==> src/rtl/tdc_hit_scheduler.sv <==
// TDC hit scheduler: tags per-channel hits with channel and coarse time, then arbitrates
// them round-robin into a shared first-word-fall-through output FIFO.
module tdc_hit_scheduler #(
  parameter int NCH   = 4,
  parameter int CW    = 16,
  parameter int DEPTH = 16
) (
  input  logic                          CLK,
  input  logic                          RSTb,
  input  logic                          CLEAR,
  input  logic                          ENABLE,
  input  logic                          COARSE_TICK,
  input  logic [NCH*8-1:0]              TIME,
  input  logic [NCH-1:0]                TIME_VALID,
  output logic [$clog2(NCH)+CW+8-1:0]   DOUT,
  output logic                          DOUT_VALID,
  input  logic                          DOUT_RD,
  output logic                          FIFO_FULL,
  output logic [15:0]                   LOST_CNT,
  output logic                          OVF
);

  localparam int CHW = $clog2(NCH);
  localparam int AW  = $clog2(DEPTH);
  localparam int WW  = CHW + CW + 8;

  typedef logic [WW-1:0] word_t;

  logic [CW-1:0]  coarse;
  logic [NCH-1:0] pending;
  logic [7:0]     fine_q   [NCH];
  logic [CW-1:0]  coarse_q [NCH];
  logic [CHW-1:0] last_grant;
  word_t          mem [DEPTH];
  logic [AW:0]    wr_ptr, rd_ptr;

  logic           fifo_empty, fifo_full, rd_en;
  logic           grant_vld;
  logic [CHW-1:0] grant_idx, cand;
  logic [NCH-1:0] cap, drop, latch;
  logic [4:0]     drop_cnt;
  logic [16:0]    lost_sum;

  // Extra pointer MSB distinguishes full from empty when the index bits match.
  assign fifo_empty = (wr_ptr == rd_ptr);
  assign fifo_full  = (wr_ptr[AW] != rd_ptr[AW]) && (wr_ptr[AW-1:0] == rd_ptr[AW-1:0]);
  assign rd_en      = DOUT_RD & ~fifo_empty;

  // Round-robin search starting just after the last granted channel.
  always_comb begin
    // NOTE: every always_comb output gets a default first so no path infers a latch.
    grant_vld = 1'b0;
    grant_idx = '0;
    cand      = '0;
    if (!fifo_full) begin
      for (int k = 1; k <= NCH; k++) begin
        cand = CHW'((int'(last_grant) + k) % NCH);
        if (!grant_vld && pending[cand]) begin
          grant_vld = 1'b1;
          grant_idx = cand;
        end
      end
    end
  end

  // A hit on a channel being granted this cycle refills it rather than dropping.
  always_comb begin
    cap      = '0;
    drop     = '0;
    latch    = '0;
    drop_cnt = '0;
    for (int i = 0; i < NCH; i++) begin
      cap[i]   = ENABLE & TIME_VALID[i];
      drop[i]  = cap[i] & pending[i] & ~(grant_vld && (grant_idx == CHW'(i)));
      latch[i] = cap[i] & ~drop[i];
      drop_cnt = drop_cnt + 5'(drop[i]);
    end
    lost_sum = {1'b0, LOST_CNT} + 17'(drop_cnt);
  end

  always_ff @(posedge CLK or negedge RSTb) begin
    if (!RSTb) begin
      coarse     <= '0;
      pending    <= '0;
      last_grant <= '0;
      wr_ptr     <= '0;
      rd_ptr     <= '0;
      LOST_CNT   <= '0;
      OVF        <= 1'b0;
    end else if (CLEAR) begin
      coarse     <= '0;
      pending    <= '0;
      last_grant <= '0;
      wr_ptr     <= '0;
      rd_ptr     <= '0;
      LOST_CNT   <= '0;
      OVF        <= 1'b0;
    end else begin
      // NOTE: state updates use non-blocking assignments so every register samples pre-edge values.
      if (COARSE_TICK) coarse <= coarse + 1'b1;
      for (int i = 0; i < NCH; i++) begin
        if (latch[i])
          pending[i] <= 1'b1;
        else if (grant_vld && (grant_idx == CHW'(i)))
          pending[i] <= 1'b0;
      end
      if (grant_vld) begin
        last_grant <= grant_idx;
        wr_ptr     <= wr_ptr + 1'b1;
      end
      if (rd_en) rd_ptr <= rd_ptr + 1'b1;
      LOST_CNT <= lost_sum[16] ? 16'hFFFF : lost_sum[15:0];
      if (|drop) OVF <= 1'b1;
    end
  end

  // NOTE: hit holding registers and FIFO storage are not reset; pending flags and pointers
  // already mark their contents as invalid.
  always_ff @(posedge CLK) begin
    for (int i = 0; i < NCH; i++) begin
      if (latch[i]) begin
        fine_q[i]   <= TIME[8*i +: 8];
        coarse_q[i] <= coarse;
      end
    end
    if (grant_vld)
      mem[wr_ptr[AW-1:0]] <= {grant_idx, coarse_q[grant_idx], fine_q[grant_idx]};
  end

  assign DOUT_VALID = ~fifo_empty;
  assign FIFO_FULL  = fifo_full;
  assign DOUT       = fifo_empty ? '0 : mem[rd_ptr[AW-1:0]];

endmodule

==> config.mk <==
export PLATFORM = asap7
export DESIGN_NAME = tdc_hit_scheduler
export DESIGN_NICKNAME = d
export VERILOG_FILES = /design/src/rtl/tdc_hit_scheduler.sv
export SDC_FILE = /design/constraint.sdc
export NUM_CORES = 1
export LEC_CHECK = 0
export BUFFER_PORTS_ARGS = -buffer_cell BUFx2_ASAP7_75t_R
export CAP_MARGIN = 10
export CORE_ASPECT_RATIO = 1.1
export CORE_MARGIN = 1.2
export CORE_UTILIZATION = 55
export CORNER = BC
export DETAILED_ROUTE_END_ITERATION = 16
export PLACE_DENSITY = 0.8
export SETUP_SLACK_MARGIN = 10.0
export SYNTH_ARGS = -nofsm -noshare
export SYNTH_HDL_FRONTEND = slang
export SYNTH_SLANG_ARGS = --single-unit
==> constraint.sdc <==
# times in ps, capacitances in fF
create_clock -name CLK -period 650 [get_ports CLK]
set_input_delay 130 -clock CLK [delete_from_list [all_inputs] [get_ports CLK]]
set_output_delay 130 -clock CLK [all_outputs]
set_load 5 [all_outputs]
## Word-level counts from Yosys, hierarchy flattened

Memories as Yosys holds them, arrays and structs flattened.
Cells that the tools add are included.

| storage, ports and cells | value |
|---|---|
| bits in registers | 49 |
| input bits | 42 |
| bits in writable memories | 512 |
| memories kept | 3 |

| cells by class | value |
|---|---|
| add/sub/neg operators | 11 |
| bitwise operators | 26 |
| mux-type cells | 53 |
| equal/unequal tests | 6 |
| reductions and logical operators | 21 |
| magnitude comparators | 4 |

Memory list:

| memory | depth | width | read ports | clocked after Yosys merged registers in | write ports | line | source |
|---|---|---|---|---|---|---|---|
| mem | 16 | 26 | 1 | 0 | 1 | 34 | `word_t mem [DEPTH];` |
| coarse_q | 4 | 16 | 1 | 0 | 4 | 32 | `logic [CW-1:0] coarse_q [NCH];` |
| fine_q | 4 | 8 | 1 | 0 | 4 | 31 | `logic [7:0] fine_q [NCH];` |

Operator list:

| cell | count |
|---|---|
| 16-bit 2-to-1 mux | 4 |
| 1-bit 2-to-1 mux | 32 |
| 26-bit 2-to-1 mux | 1 |
| 5-bit 2-to-1 mux | 4 |
| 16-bit by 4-bit adder with 17-bit output | 1 |
| 1-bit bitwise AND | 17 |
| 16-bit by 1-bit adder with 16-bit output (second input constant) | 1 |
| 2-bit 2-to-1 mux | 7 |
| 2-bit by 3-bit less-than comparator with 1-bit output (second input constant) | 4 |
| 3-bit nonzero test | 4 |
| 5-bit by 1-bit adder with 5-bit output (second input constant) | 2 |
| 1-bit NOT | 9 |
| 1-bit binary-select mux with 2-bit select | 4 |
| 1-bit logical AND | 8 |
| 2-bit nonzero test | 4 |
| 5-bit equality test | 1 |
| 2-bit by 1-bit adder with 2-bit output (second input constant) | 2 |
| 2-bit adder (second input constant) | 2 |
| 3-bit by 1-bit adder with 4-bit output | 1 |
| 2-bit equality test (second input constant) | 2 |
| 4-bit equality test | 1 |
| 4-bit 2-to-1 mux | 1 |
| 4-bit OR reduction | 1 |
| 2-bit by 1-bit adder with 3-bit output | 1 |
| 5 further kinds | 7 |

## Depth between registers and ports, before layout

Gate-level depths: netlist (run 1).

| logic depth | value |
|---|---|
| depth in word-level cells | 27 |
| gate-level depth with buffers | 20 |

## Worst setup path before layout (run 1)

No wires, ideal clock.

| timing | value |
|---|---|
| path kind | register -> register |
| start | register pending[3] |
| end | register LOST_CNT[13] |
| slack | 89.7 ps |
| required time | 634.6 ps |
| buffers on the path | 4 |
| cell stages (with the launch flop) | 20 |
| arrival time | 544.8 ps |
| library setup time | 15.4 ps |
| path through | DFFASRHQNx1 -> INVx1 -> BUFx3 -> AO221x1 -> AND3x1 -> BUFx2 -> AO31x2 -> BUFx2 -> NOR2x1 -> INVx1 -> FAx1 -> FAx1 -> FAx1 -> INVx1 -> OR4x1 -> OR3x1 -> OR5x1 -> OR4x2 -> BUFx6f -> AOI21x1 |

| on the way | value |
|---|---|
| word-level cells in the longest chain between the ends | 26 |
| elaborated cells on any way between the ends | 50 |
| those cells by class | add/sub: 4; eq/ne: 3; mux: 23; bitwise: 9; reduce/logical: 11 |

RTL lines:

| what | line | source |
|---|---|---|
| start: declaration | 30 | `logic [NCH-1:0] pending;` |
| start signal: assignment | 84 | `pending <= '0;` |
| start signal: assignment | 92 | `pending <= '0;` |
| start signal: indexed assignment | 103 | `pending[i] <= 1'b1;` |
| 1-bit binary-select mux with 2-bit select | 58 | `if (!grant_vld && pending[cand]) begin` |
| 1-bit 2-to-1 mux (implied by the code) | 58 |  |
| 1-bit 2-to-1 mux | 58 |  |
| 1-bit 2-to-1 mux | 55 | `if (!fifo_full) begin` |
| 1-bit zero test | 58 |  |
| 1-bit logical AND | 58 |  |
| 1-bit 2-to-1 mux | 58 |  |
| 1-bit 2-to-1 mux | 55 |  |
| [10 not listed] | -- |  |
| 1-bit NOT | 74 | `drop[i] = cap[i] & pending[i] & ~(grant_vld && (grant_idx == CHW'(i)));` |
| 1-bit bitwise AND | 74 |  |
| 1-bit by 1-bit adder with 2-bit output | 76 | `drop_cnt = drop_cnt + 5'(drop[i]);` |
| 2-bit by 1-bit adder with 3-bit output | 76 |  |
| 3-bit by 1-bit adder with 4-bit output * | 76 |  |
| 16-bit by 4-bit adder with 17-bit output * | 78 | `lost_sum = {1'b0, LOST_CNT} + 17'(drop_cnt);` |
| 16-bit 2-to-1 mux * | 112 | `LOST_CNT <= lost_sum[16] ? 16'hFFFF : lost_sum[15:0];` |
| 16-bit 2-to-1 mux * | 90 | `end else if (CLEAR) begin` |
| end signal: assignment | 112 |  |
| end: declaration | 19 | `output logic [15:0] LOST_CNT,` |

Every way passes the cells marked *; elsewhere a longest branch is shown, timed or not. The select of a mux whose other input is x is not followed.
A chain may end at the register's enable or synchronous reset.

## Worst setup path after layout (run 1)

| timing | value |
|---|---|
| start | register rd_ptr[0] |
| end | output DOUT[18] |

| on the way | value |
|---|---|
| word-level cells in the longest chain between the ends | 2 |
| elaborated cells on any way between the ends | 3 |
| those cells by class | eq/ne: 1; mux: 1; memory: 1 |

RTL lines:

| what | line | source |
|---|---|---|
| start: declaration | 35 | `logic [AW:0] wr_ptr, rd_ptr;` |
| start signal: assignment | 111 | `if (rd_en) rd_ptr <= rd_ptr + 1'b1;` |
| memory 16 x 26 bit / 5-bit equality test (equally long branches) | -- |  |
| 26-bit 2-to-1 mux * | 132 | `assign DOUT = fifo_empty ? '0 : mem[rd_ptr[AW-1:0]];` |
| end: declaration | 15 | `output logic [$clog2(NCH)+CW+8-1:0] DOUT,` |

Every way passes the cells marked *; elsewhere a longest branch is shown, timed or not.

==> results of run 1 <==
area by class of cell:
| type | instances | area [um2] |
|---|---|---|
| fill | 3549 | 311.8 |
| multi-input combinational | 1979 | 198.0 |
| sequential | 561 | 167.9 |
| inverter | 327 | 14.42 |
| clock buffer | 45 | 11.55 |
| timing repair buffer | 112 | 8.967 |
| tap | 261 | 7.611 |
| tie | 49 | 2.143 |
| clock inverter | 7 | 0.8748 |
state kept, by name, indices dropped and copies added (netlist names):
register,cells
last_grant,2
mem,416
fine_q,32
OVF,1
coarse,16
wr_ptr,5
coarse_q,64
pending,4
LOST_CNT,16
rd_ptr,5
stage by stage:
step                setup WS (ps)  cells    util  hold WS, ps  total power, mW
detailed placement          45.00   3289  0.5517        37.69            3.297
finish                     -44.49   3341  0.5689        37.65            4.238
global route                10.07   3341  0.5689        38.20            4.338
CTS                         38.37   3341  0.5689        37.80            4.226
floorplan                   89.74   3202       -        36.53            3.170
global placement            56.08   3288  0.5514        37.36            3.276
where the power goes:
group | switching [mW] | internal (mW) | total, mW | leakage [nW]
Combinational | 0.750 | 0.721 | 1.47 | 182
Sequential | 0.164 | 1.64 | 1.80 | 74.0
Clock | 0.460 | 0.506 | 0.966 | 11.9
Total | 1.37 | 2.86 | 4.24 | 268
layer usage:
metal / global-route usage / wire (um) / share of wire
M2: 0.2642 / 3007 / 0.36
M4: 0.01829 / 943 / 0.11
M3: 0.2426 / 4295 / 0.51
M5: 0.01307 / 128 / 0.015
M6: 0 / 0 / 0
M7: 0 / 0 / 0
cell families (layout without fill, tap and decap cells):
group | after synthesis | count (layout) | synth area share
AND/OR/NAND/NOR | 1024 | 1024 | 0.2234
AO/OA/AOI/OAI | 924 | 924 | 0.2540
buffers and inverters | 613 | 491 | 0.09444
flip-flops | 561 | 561 | 0.4155
XOR/XNOR | 27 | 27 | 0.01072
adder cells (fa/ha/maj) | 4 | 4 | 0.001840
other | 1 | 49 | 0.0001083
layout by cell type (no fill, tap or decap), types with 15 or more instances in the layout:
master       instances
AND2x2              16
AND3x1              99
AO211x2             24
AO21x1              70
AO32x1              27
AO32x2              22
AOI21x1             52
BUFx16f             26
BUFx2               94
BUFx3               19
DFFASRHQNx1         49
DFFHQNx1           512
INVx1              325
NAND2x1            671
NOR2x1              23
OA211x2            212
OA21x2             492
OR2x2               15
OR3x1              175
TIEHIx1             49
XNOR2x2             19
final timing paths:
path | start | to | slack (ps) | cells past startpoint
worst max-delay path | rd_ptr[0]$_DFFE_PN0P_ | DOUT[18] | -44 | 7
worst min-delay path | coarse_q[0][0]$_DFFE_PP_ | coarse_q[0][0]$_DFFE_PP_ | 38 | 1
worst max register to register | wr_ptr[3]$_DFFE_PN0P_ | LOST_CNT[1]$_DFF_PN0_ | 35 | 15
worst min register to register | coarse_q[0][0]$_DFFE_PP_ | coarse_q[0][0]$_DFFE_PP_ | 38 | 1
max in group asynchronous | RSTb | coarse[0]$_DFFE_PN0P_ | 523 | 1
min in group asynchronous | RSTb | LOST_CNT[8]$_DFF_PN0_ | 81 | 1
repair_timing:
item,in CTS,in global routing
gates resized for setup,0,1
hold endpoints to repair,0,0
endpoints found under the setup margin,0,5
worst register-to-register path, stage by stage, from the launching register on:
cell	delay [ps]
DFFASRHQNx1	69
XOR2x2	31
OR5x1	58
NAND2x1	51
NOR2x1	26
AOI211x1	18
INVx1	15
FAx1	50
FAx1	37
FAx1	37
INVx1	18
OR4x1	34
OR3x1	32
OR5x1	45
OR4x2	57
AOI21x1	20
==> summary.md, run 1 <==
| Metric | Value |
|---|---|
| Share of post-route cells with drive strength above 1 | `0.3211` |
| Starting Density | `0.5586` |
| Via density | `between 8 and 9` |
| Post-route ant nets | `0` |
| Root Driver | `BUFx8` |
| Count leader, synth | `NAND2x1` |
| Post-CTS Setup Repair Bufs | `0` |
| H-Tree Depth | `1` |
| Largest net degree at the start of global routing | `126` |
| CP max stage cell | `OA211x2` |
| Synthesized area | `404.0 um2` |
| Global-route usage over all layers | `0.1117` |
| Top post-synthesis cells by count | `NAND2x1 (671), DFFHQNx1 (512), OA21x2 (492), INVx1 (326), BUFx2 (233)` |
| Setup TNS | `-295.2 ps` |
| Yosys reg bits | `561` |
| Worst slew margin | `-0.5948` |
| CP startpoint kind | `register` |
| Syn Area/Cell | `0.1281 um2` |
| PD cells | `10,300 nW/um2` |
| Fin area | `just over 400 um2` |
| Vias post-DR | `27.47k` |
| DP Wirelength | `4802 um` |
| Area contributors post-synth | `DFFHQNx1 (37%), NAND2x1 (15%), OA21x2 (12%), OA211x2 (6.1%), DFFASRHQNx1 (4.6%)` |
| Hold Path Class | `register to register` |
| DRT Wirelength | `about 8400 um` |
| Critical Path AT | `between 500 and 600 ps` |
| # nets final | `3,103` |
| Row count | `104` |
| First-pass GRT wire length | `approximately 13,000 um` |
| VDD IR-drop max | `3.942 mV` |
| CP required | `520 ps` |
| Clock Tree Buf Depth | `3` |
| Number of global-route vias before repair | `24.41k` |
| CTS tree | `done` |
| Placeable Area | `723.3 um2` |
| Max frequency | `1440 MHz` |
| # diodes | `0` |
| Final WS setup | `-44.49 ps` |
| DRC errors left | `0` |
| CP cell instances | `BUFx4 -> BUFx6f -> OA211x2 -> OR3x1 -> AND3x1 -> OA21x2 -> BUFx2` |
| Post-synthesis sequential area ratio | `0.4155` |
| Port Buf Inserts | `86` |
| Slew @ Worst Pin | `510.4 ps` |
| Worst-skew pair later-pin latency | `about 80 ps` |
| WL/cell | `2.507 um` |
| Top-Level Pins | `87` |
| Area grow syn2layout | `1.848%` |
| Cells after Synth | `3,154` |
| Die area | `just under 900 um2` |
| Initial DRC count | `646` |
| Clock Skews | `11.35 ps` |
| Max Transition Viols Final | `158` |
| Yosys top cell by area | `DFFHQNx1` |
| Maxcap violations | `0` |
| Detailed Routing Iterations Pass 1 | `5` |
| Endpoints failing setup | `11` |
| Unique masters post-synth | `42` |
| Critical Path Max Stage Delay | `89 ps` |
| Period utilization | `1.068` |
| Failing checks | `slew limit, setup timing` |
| Synth top area share | `0.3695` |
| Final Hold Vio Count | `0` |
| Clock buffer count from CTS | `28` |
| CTS Sinks | `561` |
| Tmin final | `roughly 700 ps` |
| Clock transition at path regs | `14 ps` |
| Die Ht | `30.83 um` |
| Gr ovfl total | `0` |
| Leak | `268.0 nW` |
| Top_reg_cell synth | `DFFHQNx1` |
| Post-synth ARST share | `0.08734` |
| Family with the most delay on the worst path | `compound AO/OA/AOI/OAI gates` |
| CP endpoint kind | `output port` |
| DP Area | `roughly 400 um2` |
| Gp weighted congestion | `0.5581` |
| CP Buf/Inv Count | `3` |
| Die width | `28.24 um` |
| CTS Hold Bufs | `0` |
| RSZ-0062 raised after global routing | `no` |
| Synth warn | `1` |
| Worst Path Max Fanout | `approximately 130` |
| CP Class | `register to output port` |
| Status | `finished with violations` |
Power figures use the tool's default switching activity.
==> run 2, diff against run 1 <==
Settings changed: ABC_CLOCK_PERIOD_IN_PS set to 650, SETUP_SLACK_MARGIN 10.0 to 50.0.
==> run 2 against run 1 <==
Against the previous run: the run still ends with slew limit, setup timing unresolved; flip-flop and latch count unchanged; clock skew grew 0.81 ps; first-iteration DRC count is 4.3% higher; cell area up 0.17%; die area did not move; non-clock buffer count rose by 4; routed wire length up 0.14%; via count decreased by 0.41%; critical path type unchanged.
==> summary.md, run 2 (same netlist as run 1, synthesis figures left out) <==
| Metric | Value |
|---|---|
| Slew @ Worst Pin | `423.2 ps (-87.19 ps)` |
| Critical Path Sink | `DOUT[23]` |
| Starting Density | `0.5586 (unchanged)` |
| Max frequency | `1535 MHz (+6.6%)` |
| Gr ovfl total | `0 (unchanged)` |
| Hold Path Class | `register to register` |
| Detailed Routing Iterations Pass 1 | `4 (-1)` |
| Die Ht | `30.83 um (unchanged)` |
| Leak | `269.1 nW (+0.40%)` |
| Clock Tree Buf Depth | `3 (unchanged)` |
| Endpoints failing setup | `1 (-10)` |
| Reg2reg end | `LOST_CNT[1]$_DFF_PN0_` |
| RSZ-0062 raised after global routing | `no` |
| Clock buffer count from CTS | `28 (unchanged)` |
| Placeable Area | `723.3 um2 (unchanged)` |
| Row count | `104 (unchanged)` |
| Most frequent cells in the layout | `NAND2x1 (670), DFFHQNx1 (512), OA21x2 (493), INVx1 (325), OA211x2 (212)` |
| VDD IR-drop max | `3.965 mV (+0.58%)` |
| Top-Level Pins | `87 (unchanged)` |
| Commonest non-fill, non-tap cell in the layout | `NAND2x1` |
| DP Wirelength | `4802 um (unchanged)` |
| Final WS setup | `-1.598 ps (+42.89 ps)` |
| # diodes | `0 (unchanged)` |
| Clock Skews | `12.16 ps (+0.8076 ps)` |
| Via density | `8.177 (-0.56%)` |
| Max Transition Viols Final | `108 (-32%)` |
| Non-Filler Instances | `3,346 (+0.15%)` |
| Reg2Reg Depth | `15 (unchanged)` |
| Setup TNS | `-1.598 ps (+293.6 ps)` |
| CTS Hold Bufs | `0 (unchanged)` |
| Vias post-DR | `27.36k (-0.41%)` |
| Reg-to-reg slack, setup | `72 ps (+37 ps)` |
| CP startpoint kind | `register` |
| Worst slew margin | `-0.3224 (+0.2725)` |
| Root Driver | `BUFx8` |
| Final Total Pwr | `4.237 mW (about the same)` |
| Number of global-route vias before repair | `24.41k (+0.037%)` |
| Gp weighted congestion | `0.5581 (unchanged)` |
| Maxcap violations | `0 (unchanged)` |
| CP endpoint kind | `output port` |
| Worst R2R Start | `pending[1]$_DFFE_PN0P_` |
| Critical Path AT | `522 ps (-43 ps)` |
| Final hold slack | `37.70 ps (+0.04650 ps)` |
| Initial DRC count | `674 (+4.3%)` |
| Max FFs per register | `416 (unchanged)` |
| Port Buf Inserts | `86 (unchanged)` |
| Post-route ant nets | `0 (unchanged)` |
| DRT Wirelength | `8387 um (+0.14%)` |
| Largest net degree at the start of global routing | `126 (unchanged)` |
| CTS tree | `done` |
| Tmin final | `651.6 ps (-42.89 ps)` |
| CTS Sinks | `561 (unchanged)` |
| Clock transition at path regs | `18 ps (+4 ps)` |
| CP Class | `register to output port` |
| Period utilization | `1.002 (-0.06599)` |
| DP Cell Count | `3,289 (unchanged)` |
| Final Hold Vio Count | `0 (unchanged)` |
| Die area | `870.5 um2 (unchanged)` |
| Worst Path Max Fanout | `125 (unchanged)` |
| Global-route usage over all layers | `0.1117 (about the same)` |
| H-Tree Depth | `1 (unchanged)` |
| Share of post-route cells with drive strength above 1 | `0.3238 (+0.002721)` |
| PD cells | `10,280 nW/um2 (-0.19%)` |
| # nets final | `3,108 (+0.16%)` |
| Area grow syn2layout | `2.017%` |
| First-pass GRT wire length | `12,900 um (about the same)` |
| CP Launch Point | `rd_ptr[0]$_DFFE_PN0P_` |
| Status | `finished with violations` |
| DRC errors left | `0 (unchanged)` |
| Failing checks | `slew limit, setup timing` |
| Die width | `28.24 um (unchanged)` |
| CP required | `520 ps (about the same)` |
| WL/cell | `2.507 um (about the same)` |
| Worst-skew pair later-pin latency | `81 ps (about the same)` |
## run 2: per-layer routing
metal / routed length (um) / vias to the layer above / track usage / share of wire
M4: 985 / 149 / 0.01829 / 0.12
M7: 0 / - / 0 / 0
M1: - / 10240 / - / -
M5: 127 / 0 / 0.01307 / 0.015
M6: 0 / 0 / 0 / 0
M2: 2984 / 15160 / 0.2643 / 0.36
M3: 4290 / 1803 / 0.2426 / 0.51
## run 2: worst min path at each step
stage	end	startpoint	slack, ps	depth (start not counted)
6_report	coarse_q[1][7]$_DFFE_PP_	coarse_q[1][7]$_DFFE_PP_	38	1
5_1_grt	coarse_q[1][10]$_DFFE_PP_	coarse_q[1][10]$_DFFE_PP_	38	1
4_1_cts	coarse_q[1][7]$_DFFE_PP_	coarse_q[1][7]$_DFFE_PP_	38	1
3_5_place_dp	coarse_q[0][15]$_DFFE_PP_	coarse_q[0][15]$_DFFE_PP_	38	1
3_3_place_gp	coarse_q[0][15]$_DFFE_PP_	coarse_q[0][15]$_DFFE_PP_	37	1
2_1_floorplan	coarse_q[0][1]$_DFFE_PP_	coarse_q[0][1]$_DFFE_PP_	37	1
## run 2: final cells by class
class	count	area, um2
clock buffer	45	11.55
clock inverter	7	0.8748
fill	3549	311.1
inverter	327	14.42
multi-input combinational	1980	198.3
sequential	561	167.9
tap	261	7.611
tie	49	2.143
timing repair buffer	116	9.433
## run 2: per-stage QoR
stage / area, um2 / worst slack (ps) / util
final: 412.2 / -1.598 / 0.5698
after global routing: 412.2 / 51.41 / 0.5698
after CTS: 411.7 / 50.25 / 0.5692
after detailed placement: 399.0 / 45.00 / 0.5517
after global placement: 398.8 / 56.08 / 0.5514
after floorplan: 406.1 / 89.74 / -
## run 2: timing repair
item | 4_1_cts | 5_1_grt
gates resized for setup | 4 | 5
pin swaps | 1 | 5
gates cloned | 0 | 1
endpoints found under the setup margin | 16 | 22
setup buffers | 1 | 3
## run 2: power by group
part	internal, mW	total (mW)	leakage (nW)	switching [mW]
Clock	0.506	0.967	11.9	0.461
Sequential	1.64	1.80	74.0	0.163
Combinational	0.720	1.47	183	0.751
## run 2: worst max-delay path: stages (launching register included)
cell,delay [ps]
DFFASRHQNx1,44
BUFx4,41
BUFx6f,40
OA211x2,80
OR3x1,23
AND3x1,14
OA21x2,18
BUFx2,21
==> run 3, diff against run 2 <==
Settings changed: BUFFER_PORTS_ARGS -buffer_cell BUFx2_ASAP7_75t_R to -buffer_cell BUFx4_ASAP7_75t_R, RECOVER_POWER set to 50.
==> run 3 against run 2 <==
Against the previous run: the flow finishes with violations (capacitance limit, slew limit); power is essentially flat; final cell count is essentially flat; sequential power is essentially flat.
==> summary.md, run 3 (same netlist as run 1, synthesis figures left out) <==
| Metric | Value |
|---|---|
| Gr ovfl total | `0 (unchanged)` |
| Combinational share of power | `0.356 (+0.009)` |
| DP Cell Count | `3,290 (+0.030%)` |
| H-Tree Depth | `1 (unchanged)` |
| DRT Wirelength | `8485 um (+1.2%)` |
| First-pass GRT wire length | `13,000 um (+0.84%)` |
| CP Buf/Inv Count | `2 (-1)` |
| Fin area | `413.8 um2 (+0.40%)` |
| # nets final | `3,106 (-0.064%)` |
| Final Total Pwr | `4.236 mW (about the same)` |
| Critical Path Sink | `LOST_CNT[1]$_DFF_PN0_` |
| DRC errors left | `0 (unchanged)` |
| Initial DRC count | `800 (+19%)` |
| Clock Skews | `10.41 ps (-1.751 ps)` |
| DP Area | `401.5 um2 (+0.62%)` |
| Critical Path Max Stage Delay | `69 ps (-10 ps)` |
| Worst-skew pair later-pin latency | `79 ps (-2 ps)` |
| Maxcap violations | `6 (+6)` |
| Endpoints failing setup | `0 (-1)` |
| Final Hold Vio Count | `0 (unchanged)` |
| # diodes | `0 (unchanged)` |
| Starting Density | `0.5586 (unchanged)` |
| CP max stage cell | `DFFASRHQNx1` |
| Row count | `104 (unchanged)` |
| Period utilization | `0.9306 (-0.07190)` |
| Root Driver | `BUFx8` |
| CTS Sinks | `561 (unchanged)` |
| Area grow syn2layout | `2.429%` |
| Detailed Routing Iterations Pass 1 | `4 (unchanged)` |
| Die width | `28.24 um (unchanged)` |
| Global-route usage over all layers | `0.1132 (+0.001454)` |
| CTS tree | `done` |
| Clock group share of total power | `0.220 (-0.008)` |
| WL/cell | `2.537 um (+1.2%)` |
| Max frequency | `1653 MHz (+7.7%)` |
| Switch Pwr | `1.382 mW (+0.50%)` |
| Flop pwr share | `0.425 (about the same)` |
| Worst slack at placement | `55.16 ps (+10.15 ps)` |
| Commonest non-fill, non-tap cell in the layout | `NAND2x1` |
| Post-CTS Setup Repair Bufs | `0 (-1)` |
| Switching Share | `0.3261 (+0.001683)` |
| Clock Tree Buf Depth | `3 (unchanged)` |
| Leak | `270.9 nW (+0.66%)` |
| Reg2reg end | `LOST_CNT[1]$_DFF_PN0_` |
| VDD IR-drop max | `4.609 mV (+16%)` |
| CP Launch Point | `wr_ptr[3]$_DFFE_PN0P_` |
| Slew @ Worst Pin | `444.7 ps (+21.56 ps)` |
| CP Class | `register to register` |
| Max Transition Viols Final | `324 (+200%)` |
| Status | `finished with violations` |
| Final WS setup | `45.14 ps (+46.74 ps)` |
| CP startpoint kind | `register` |
| Worst Path Max Fanout | `13 (-90%)` |
| DP Wirelength | `4835 um (+0.68%)` |
| Number of global-route vias before repair | `24.52k (+0.42%)` |
| RSZ-0062 raised after global routing | `no` |
| Share of post-route cells with drive strength above 1 | `0.3146 (-0.009196)` |
| Gp weighted congestion | `0.5586 (about the same)` |
| CP cell instances | `XOR2x2 -> OR5x1 -> NAND2x1 -> NOR2x1 -> AOI211x1 -> INVx1 -> FAx1 -> FAx1 -> FAx1 -> INVx1 -> OR4x1 -> OR3x1 -> OR5x1 -> OR4x2 -> AOI21x1` |
| Die area | `870.5 um2 (unchanged)` |
| Placeable Area | `723.3 um2 (unchanged)` |
| Family with the most delay on the worst path | `simple AND/OR/NAND/NOR gates` |
| CP endpoint kind | `register` |
| Reg-to-reg slack, setup | `45 ps (-27 ps)` |
| Post-route ant nets | `0 (unchanged)` |
| Worst R2R Start | `wr_ptr[3]$_DFFE_PN0P_` |
| Worst slew margin | `-0.3898 (-0.06739)` |
| Failing checks | `capacitance limit, slew limit` |
| Final hold slack | `37.55 ps (-0.1526 ps)` |
| Final Util | `0.5721 (+0.002298)` |
| Reg2Reg Depth | `15 (unchanged)` |
| Setup TNS | `0 ps (+1.598 ps)` |
| Port Buf Inserts | `86 (unchanged)` |
| P_int | `2.854 mW (-0.26%)` |
| Critical Path AT | `665 ps (+143 ps)` |
| Max FFs per register | `416 (unchanged)` |
| Die Ht | `30.83 um (unchanged)` |
| Largest net degree at the start of global routing | `148 (+17%)` |
| Hold Path Class | `register to register` |
| Most frequent CP cell | `FAx1` |
| Tmin final | `604.9 ps (-46.74 ps)` |
| Clock transition at path regs | `16 ps (-2 ps)` |
| Vias post-DR | `27.50k (+0.50%)` |
| CP required | `710 ps (+190 ps)` |
| Non-Filler Instances | `3,344 (-0.060%)` |
| Top-Level Pins | `87 (unchanged)` |
| Most frequent cells in the layout | `NAND2x1 (671), DFFHQNx1 (512), OA21x2 (492), INVx1 (325), OA211x2 (212)` |
| Clock buffer count from CTS | `28 (unchanged)` |
| Levels on crit path | `15 (+8)` |
| Via density | `8.222 (+0.56%)` |
| PD cells | `10,240 nW/um2 (-0.42%)` |
run 3: cell count changes in the layout (fill, tap and decap cells not counted), sizes merged:
cell  previous run  this run
BUF            161       156
INV            333       337
OA21           493       492
run 3: worst register-to-register path: stages (launching register included):
cell	delay [ps]
DFFASRHQNx1	69
XOR2x2	31
OR5x1	58
NAND2x1	50
NOR2x1	25
AOI211x1	18
INVx1	13
FAx1	48
FAx1	35
FAx1	36
INVx1	18
OR4x1	34
OR3x1	32
OR5x1	45
OR4x2	59
AOI21x1	17
run 3: area by class of cell:
class	instances	area, um2
clock buffers	41	10.67
clock inverters	11	1.123
fillers	3519	309.5
inverters	327	14.42
multi-input cells	1979	197.7
flip-flops and latches	561	167.9
well taps	261	7.611
tie cells	49	2.143
repair buffers	115	12.26
run 3: how the worst min path moves through the flow:
| stage | start | end | slack (ps) | cells after the start |
|---|---|---|---|---|
| 5_1_grt | coarse_q[0][1]$_DFFE_PP_ | coarse_q[0][1]$_DFFE_PP_ | 39 | 1 |
| 2_1_floorplan | coarse_q[0][1]$_DFFE_PP_ | coarse_q[0][1]$_DFFE_PP_ | 37 | 1 |
| 3_3_place_gp | coarse_q[0][1]$_DFFE_PP_ | coarse_q[0][1]$_DFFE_PP_ | 37 | 1 |
| 6_report | coarse_q[0][8]$_DFFE_PP_ | coarse_q[0][8]$_DFFE_PP_ | 38 | 1 |
| 4_1_cts | coarse_q[0][8]$_DFFE_PP_ | coarse_q[0][8]$_DFFE_PP_ | 38 | 1 |
| 3_5_place_dp | coarse_q[0][8]$_DFFE_PP_ | coarse_q[0][8]$_DFFE_PP_ | 38 | 1 |
run 3: repair_timing:
item,in CTS,in global routing
gates cloned,0,2
endpoints found under the setup margin,9,19
pin swaps,0,1
resized for setup,5,6
hold buffers,0,0
run 3: power groups by stage:
| stage | clock network (mW) | registers (mW) | logic, mW |
|---|---|---|---|
| final | 0.930 | 1.80 | 1.51 |
| after detailed placement | 0 | 1.84 | 1.48 |
| after CTS | 0.931 | 1.80 | 1.49 |
| after floorplan | 0 | 1.83 | 1.34 |
| after global placement | 0 | 1.84 | 1.46 |
| after global routing | 0.966 | 1.81 | 1.56 |
run 3: layer usage:
layer / part of all wire / vias up / routed length (um) / GRT usage
M2: 0.36 / 15260 / 3049 / 0.2709
M4: 0.12 / 148 / 1008 / 0.01680
M3: 0.51 / 1846 / 4321 / 0.2465
M7: 0 / - / 0 / 0
M6: 0 / 0 / 0 / 0
M1: - / 10240 / - / -
M5: 0.012 / 0 / 105 / 0.01067
